`config.mk`:
```
export PLATFORM = asap7
export DESIGN_NAME = glm_load_flat
export DESIGN_NICKNAME = d
export VERILOG_FILES = /design/src/rtl/pipearch_common.sv /design/src/rtl/fifobram_interface.sv /design/src/rtl/glm_load.sv /design/src/flat_wrapper.sv
export SDC_FILE = /design/constraint.sdc
export NUM_CORES = 2
export LEC_CHECK = 0
export ABC_AREA = 1
export BUFFER_PORTS_ARGS = -buffer_cell BUFx2_ASAP7_75t_R
export CAP_MARGIN = 20
export CELL_PAD_IN_SITES_DETAIL_PLACEMENT = 1
export CELL_PAD_IN_SITES_GLOBAL_PLACEMENT = 2
export CORE_AREA = 1 1 50.6 50.8
export CORNER = TC
export DETAILED_ROUTE_END_ITERATION = 10
export DIE_AREA = 0 0 51.6 51.8
export GPL_TIMING_DRIVEN = 0
export PLACE_DENSITY_LB_ADDON = 0.25
export SETUP_SLACK_MARGIN = 30.0
export SYNTH_ARGS = -nofsm -noshare
export SYNTH_HDL_FRONTEND = slang
export SYNTH_SLANG_ARGS = --single-unit
```
`constraint.sdc`:
```
# times in ps, capacitances in fF
create_clock -name clk -period 410 [get_ports clk]
set_input_delay 41 -clock clk [delete_from_list [all_inputs] [get_ports clk]]
set_output_delay 41 -clock clk [all_outputs]
set_load 0.5 [all_outputs]
```
`src/rtl/pipearch_common.sv`:
```
// Shared register map and CCI-P channel-0 types used by the pipearch load/store blocks.
package pipearch_common;

    localparam int NUM_REGS           = 8;
    localparam int REG_LOAD_SRC       = 3;
    localparam int REG_LOAD_LINES     = 4;
    localparam int REG_LOAD_BRAM_BASE = 5;

    typedef logic [41:0]  t_ccip_clAddr;
    typedef logic [15:0]  t_ccip_mdata;
    typedef logic [511:0] t_ccip_clData;

    typedef struct packed {
        logic [1:0]   vc_sel;
        logic [1:0]   cl_len;
        logic [3:0]   req_type;
        logic [5:0]   rsvd;
        t_ccip_clAddr address;
        t_ccip_mdata  mdata;
    } t_ccip_c0_ReqMemHdr;

    typedef struct packed {
        logic [1:0]  vc_used;
        logic        rsvd1;
        logic        hit_miss;
        logic [1:0]  rsvd0;
        logic [1:0]  cl_num;
        logic [3:0]  resp_type;
        t_ccip_mdata mdata;
    } t_ccip_c0_RspMemHdr;

    typedef struct packed {
        t_ccip_c0_ReqMemHdr hdr;
        logic               valid;
    } t_if_ccip_c0_Tx;

    typedef struct packed {
        t_ccip_c0_RspMemHdr hdr;
        t_ccip_clData       data;
        logic               rspValid;
        logic               mmioRdValid;
        logic               mmioWrValid;
    } t_if_ccip_c0_Rx;

    // Bit 31 picks in_addr over out_addr; the low 31 bits are a cache-line offset.
    function automatic t_ccip_clAddr load_src(input logic [31:0] r,
                                              input t_ccip_clAddr in_base,
                                              input t_ccip_clAddr out_base);
        t_ccip_clAddr base;
        base = r[31] ? in_base : out_base;
        return base + t_ccip_clAddr'(r[30:0]);
    endfunction

endpackage

```
`src/rtl/fifobram_interface.sv`:
```
// Write port bundle for a line-wide on-chip BRAM.
interface fifobram_interface #(
    parameter int DATA_W = 512,
    parameter int ADDR_W = 16
);
    logic              we;
    logic [ADDR_W-1:0] waddr;
    logic [DATA_W-1:0] wdata;

    modport bram_write (output we, output waddr, output wdata);
    modport bram_sink  (input we, input waddr, input wdata);
endinterface

```
`src/rtl/glm_load.sv`:
```
// Streams L cache lines from host memory into a BRAM; responses may return in any
// order and are placed by their mdata tag.
module glm_load
    import pipearch_common::*;
(
    input  logic           clk,
    input  logic           reset,
    input  logic           op_start,
    output logic           op_done,
    input  logic [31:0]    regs [NUM_REGS],
    input  t_ccip_clAddr   in_addr,
    input  t_ccip_clAddr   out_addr,
    fifobram_interface.bram_write MEM_dest,
    input  logic           c0TxAlmFull,
    input  t_if_ccip_c0_Rx cp2af_sRx_c0,
    output t_if_ccip_c0_Tx af2cp_sTx_c0
);

    typedef enum logic [1:0] {IDLE, REQUEST, DRAIN, DONE} state_t;

    state_t       state;
    t_ccip_clAddr src;
    logic [15:0]  num_lines;
    logic [15:0]  bram_base;
    logic [15:0]  num_req;
    logic [15:0]  num_rsp;

    // c0 handshake: a request is the single cycle af2cp_sTx_c0.valid is high, and is
    // only launched from an edge where c0TxAlmFull was low. Responses carry no
    // back-pressure: every rspValid cycle seen while a load is active is consumed.
    logic rsp_take;
    logic req_fire;
    logic last_rsp;

    assign rsp_take = cp2af_sRx_c0.rspValid && (state == REQUEST || state == DRAIN);
    assign req_fire = (state == REQUEST) && !c0TxAlmFull;
    assign last_rsp = rsp_take && (num_rsp == num_lines - 16'd1);

    logic [31:0] unused_regs;
    logic        unused_bits;

    always_comb begin
        unused_regs = '0;
        for (int i = 0; i < NUM_REGS; i++) unused_regs = unused_regs ^ regs[i];
    end
    assign unused_bits = ^{unused_regs, cp2af_sRx_c0};

    always_ff @(posedge clk) begin
        if (reset) begin
            state          <= IDLE;
            src            <= '0;
            num_lines      <= '0;
            bram_base      <= '0;
            num_req        <= '0;
            num_rsp        <= '0;
            op_done        <= 1'b0;
            af2cp_sTx_c0   <= '0;
            MEM_dest.we    <= 1'b0;
            MEM_dest.waddr <= '0;
            MEM_dest.wdata <= '0;
        end else begin
            op_done      <= 1'b0;
            af2cp_sTx_c0 <= '0;
            MEM_dest.we  <= 1'b0;

            // Placement depends only on the returned tag, so ordering is irrelevant.
            if (rsp_take) begin
                MEM_dest.we    <= 1'b1;
                MEM_dest.waddr <= bram_base + cp2af_sRx_c0.hdr.mdata;
                MEM_dest.wdata <= cp2af_sRx_c0.data;
                num_rsp        <= num_rsp + 16'd1;
            end

            case (state)
                IDLE: begin
                    if (op_start) begin
                        src       <= load_src(regs[REG_LOAD_SRC], in_addr, out_addr);
                        num_lines <= regs[REG_LOAD_LINES][15:0];
                        bram_base <= regs[REG_LOAD_BRAM_BASE][15:0];
                        num_req   <= '0;
                        num_rsp   <= '0;
                        state     <= (regs[REG_LOAD_LINES][15:0] == 16'd0) ? DONE : REQUEST;
                    end
                end
                REQUEST: begin
                    if (req_fire) begin
                        af2cp_sTx_c0.valid       <= 1'b1;
                        af2cp_sTx_c0.hdr.address <= src + t_ccip_clAddr'(num_req);
                        af2cp_sTx_c0.hdr.mdata   <= num_req;
                        num_req                  <= num_req + 16'd1;
                        if (num_req == num_lines - 16'd1) state <= DRAIN;
                    end
                end
                DRAIN: begin
                    if (last_rsp) state <= DONE;
                end
                DONE: begin
                    op_done <= 1'b1;
                    state   <= IDLE;
                end
                default: state <= IDLE;
            endcase
        end
    end

endmodule
```
`src/flat_wrapper.sv`:
```
// flat-port wrapper written by rule: the top's interface ports become plain ports
module glm_load_flat import pipearch_common::*;
  (clk, reset, op_start, op_done, regs, in_addr, out_addr, c0TxAlmFull, cp2af_sRx_c0, af2cp_sTx_c0, MEM_dest_we, MEM_dest_waddr, MEM_dest_wdata);
  fifobram_interface MEM_dest_i ();
  input  logic clk;
  input  logic reset;
  input  logic op_start;
  output logic op_done;
  input  logic [31:0] regs[NUM_REGS];
  input  t_ccip_clAddr in_addr;
  input  t_ccip_clAddr out_addr;
  input  logic c0TxAlmFull;
  input  t_if_ccip_c0_Rx cp2af_sRx_c0;
  output t_if_ccip_c0_Tx af2cp_sTx_c0;
  output wire logic [$bits(MEM_dest_i.we)-1:0] MEM_dest_we;
  output wire logic [$bits(MEM_dest_i.waddr)-1:0] MEM_dest_waddr;
  output wire logic [$bits(MEM_dest_i.wdata)-1:0] MEM_dest_wdata;
  assign MEM_dest_we = MEM_dest_i.we;
  assign MEM_dest_waddr = MEM_dest_i.waddr;
  assign MEM_dest_wdata = MEM_dest_i.wdata;
  glm_load u_core (.clk(clk), .reset(reset), .op_start(op_start), .op_done(op_done), .regs(regs), .in_addr(in_addr), .out_addr(out_addr), .MEM_dest(MEM_dest_i), .c0TxAlmFull(c0TxAlmFull), .cp2af_sRx_c0(cp2af_sRx_c0), .af2cp_sTx_c0(af2cp_sTx_c0));
endmodule
```
==> flow_metrics.env <==
export IMPL_clk_latency_ps=100
export IMPL_slew_viol_final=0
export IMPL_grt_pass1_vias=43700
export IMPL_leakage_nw=699
export IMPL_placed_area_um2=608
export IMPL_place_hpwl_um=19800
export IMPL_power_per_cell_area_nw_per_um2=9240
export IMPL_fmax_mhz=2720
export IMPL_worst_slew_pin_slew_ps=102
export IMPL_grt_overflow=0
export IMPL_cap_violations=0
export IMPL_route_detailed_drc=0
export IMPL_die_area_um2=2670
export IMPL_grt_busiest_layer="M2"
export IMPL_die_h_um=51.8
export IMPL_fin_crit_ps=368
export IMPL_hp_class="input pin to flip-flop"
export IMPL_synthTopCellsByCount="OA21x2 (1,095), INVx1 (849), DFFHQNx1 (697)"
export IMPL_ant_nets=0
export IMPL_irDropWorstVdd_v=0.00442
export IMPL_use_m3_pct=19.8
export IMPL_die_width_um=51.6
export IMPL_reg2reg_from="u_core.num_req[0]"
export IMPL_cp_arrival_ps=444
export IMPL_synth_area_um2=502
export IMPL_reg2regPathDepth=12
export IMPL_setup_violations_final=0
export IMPL_yosysMostFrequentCell="OA21x2"
export IMPL_ys_seq_area_share_pct=40.5
export IMPL_num_antenna_cells=0
export IMPL_cp_start_kind="flip-flop"
export IMPL_syn2layout_area_growth_pct=47.0
export IMPL_rows=184
export IMPL_ios=1490
export IMPL_grt_first_pass_wirelength_um=31900
export IMPL_grt_use_m4_pct=5.55
export IMPL_ys_types=47
export IMPL_crit_fanout=6
export IMPL_clock_sinks=697
export IMPL_finalHoldViolCount=0
export IMPL_design_area_um2=738
export IMPL_routed_wl_um=23900
export IMPL_portBuffers=1268
export IMPL_clk_pin_slew_ps=15
export IMPL_drive_above_1_share_pct=64.4
export IMPL_finalCritPeriodShare_pct=89.7
export IMPL_htreeDepth=2
export IMPL_yosysWarnings=1
export IMPL_drt_iter0_markers=493
export IMPL_endpoint="u_core.af2cp_sTx_c0[45]"
export IMPL_synth_main_ff_cell="DFFHQNx1"
export IMPL_cts_root_buf="BUFx16f"
export IMPL_use_m2_pct=21.8
export IMPL_grt_usage_pct=10.3
export IMPL_start_util_pct=20.4
export IMPL_core_area_um2=2460
export IMPL_dr_total_vias=47200
export IMPL_crit_type="flip-flop to flip-flop"
export IMPL_ys_ff_latch=697
export IMPL_via_per_inst=6.47
export IMPL_rsz0062_at_grt="yes"
export IMPL_rrSetupSlack_ps=42
export IMPL_grt_max_degree=21
export IMPL_drtPass1Iterations=4
export IMPL_async_flop_share_pct=0
export IMPL_synth_top_area_share_pct=40.5
export IMPL_avgSynthCellArea_um2=0.123
export IMPL_setup_worst_path_end_class="flip-flop"
export IMPL_worstSetupStartpoint="u_core.num_req[0]"
export IMPL_routedWlPerCell_um=3.27
export IMPL_status="finished clean"
export IMPL_cts_buffers=46
export IMPL_cp_required_ps=486
export IMPL_slew_headroom_pct=68.0
export IMPL_nNetsFinal=7697
export IMPL_cts_tree="done"
export IMPL_r2r_end="u_core.af2cp_sTx_c0[45]"
export IMPL_finClkSkew_ps=14.2
export IMPL_yosys_top_cells_area="DFFHQNx1 (40%), OA21x2 (22%), INVx1 (7.4%), AOI21x1 (4.2%), BUFx2 (3.3%)"
export IMPL_synth_top_area_cell="DFFHQNx1"
export IMPL_cts_max_path_buffers=3
export IMPL_syn_inst=4083
export IMPL_gp_congestion=0.623
export IMPL_final_core_util_pct=30.0
cells in the final DEF, fill, tap and decap left out, drive strengths merged:
master	count
OR3	12
OA21	1095
OAI21	88
MAJ	5
AND4	12
BUF	2973
XOR2	91
AOI22	1
OA221	1
FA	4
NOR3	16
AO22	35
NAND2	191
OA211	3
AND2	106
CKINVDC	3
AND5	2
OR4	5
OR5	1
NOR2	177
INV	875
XNOR2	18
TIELO	14
AOI211	7
AO21	105
AO221	1
AO32	2
AOI221	1
OAI22	1
AND3	83
NAND3	26
OR2	12
DFFHQN	697
AOI21	179
power by group:
group / leakage, nW / internal, W / switching (W)
clock network: 39.3 / 0.00128 / 0.000847
registers: 156 / 0.00245 / 0.0000911
logic: 504 / 0.00109 / 0.00106
total: 699 / 0.00482 / 0.00200
stage by stage:
| stage | setup TNS (ps) | hold slack [ps] | cells | setup slack [ps] | power [W] |
|---|---|---|---|---|---|
| 2_1_floorplan | 0 | 40.6 | 4096 | 30.2 | 0.00383 |
| 3_3_place_gp | -3483 | 59.9 | 5825 | -36.6 | 0.00449 |
| 3_5_place_dp | -3980 | 60.0 | 5825 | -35.4 | 0.00449 |
| 4_1_cts | 0 | -32.7 | 7121 | 30.1 | 0.00683 |
| 5_1_grt | 0 | -0.0436 | 7303 | 19.8 | 0.00704 |
| 6_report | 0 | 4.09 | 7303 | 42.2 | 0.00682 |
cell families (layout without fill, tap and decap cells):
group	after synthesis	after routing	synth area share, %
buf+inv	1105	3851	11.4
flops	697	697	40.5
fa+ha+maj	9	9	0.293
simple gates	643	643	12.6
compound gates	1519	1519	31.7
other cells	1	14	0.00871
xor+xnor	109	109	3.50
routing by layer:
metal  wire, um  up-vias
M1            -    18400
M2         9300    25500
M3        10600     2555
M4         2600      800
M5         1370        2
M6            0        0
M7            0        -
worst max-delay path, stage by stage, from the launching register on:
cell	delay [ps]
DFFHQNx2	69
NOR2x2	18
FAx1	19
INVx1	16
AND3x2	32
OA21x2	24
AO21x2	24
AO21x2	29
BUFx6f	25
NAND2x2	19
BUFx6f	25
OR3x1	29
AOI21x1	13
worst min-delay path by stage:
| stage | depth (start not counted) | endpoint | from |
|---|---|---|---|
| floorplan | 1 | u_core.MEM_dest.we | reset |
| global placement | 1 | u_core.af2cp_sTx_c0[57] | u_core.src[40] |
| detailed placement | 1 | u_core.af2cp_sTx_c0[57] | u_core.src[40] |
| CTS | 3 | u_core.MEM_dest.wdata[314] | cp2af_sRx_c0[317] |
| global route | 4 | u_core.MEM_dest.wdata[277] | cp2af_sRx_c0[280] |
| finish | 4 | u_core.MEM_dest.wdata[3] | cp2af_sRx_c0[6] |
what timing repair did:
| action | CTS | global route |
|---|---|---|
| hold buffers | 1188 | 166 |
| setup endpoints to repair | 537 | 221 |
| gates resized for setup | 27 | 30 |
| setup buffers | 23 | 16 |
| hold endpoints to repair | 579 | 116 |
| cloned | 1 | 0 |
| pin swaps | 21 | 14 |
final cells by class:
| cell class | instances | area, um2 |
|---|---|---|
| Timing Repair Buffer | 2662 | 195 |
| Fill cell | 14500 | 1720 |
| Tap cell | 461 | 13.4 |
| Clock buffer | 71 | 23.3 |
| Clock inverter | 13 | 2.27 |
| Tie cell | 14 | 0.612 |
| Multi-Input combinational cell | 2280 | 242 |
| Buffer | 240 | 19.6 |
| Sequential cell | 697 | 203 |
| Inverter | 865 | 38.3 |
state kept, by name, summed over array words and instances (netlist names):
signal                 flops
u_core.MEM_dest.waddr     16
u_core.num_rsp            16
u_core.state               2
u_core.src                42
u_core.num_req            16
u_core.num_lines          16
u_core.op_done             1
u_core.MEM_dest.wdata    512
u_core.bram_base          16
u_core.af2cp_sTx_c0       59
u_core.MEM_dest.we         1
Power figures use the tool's default switching activity.
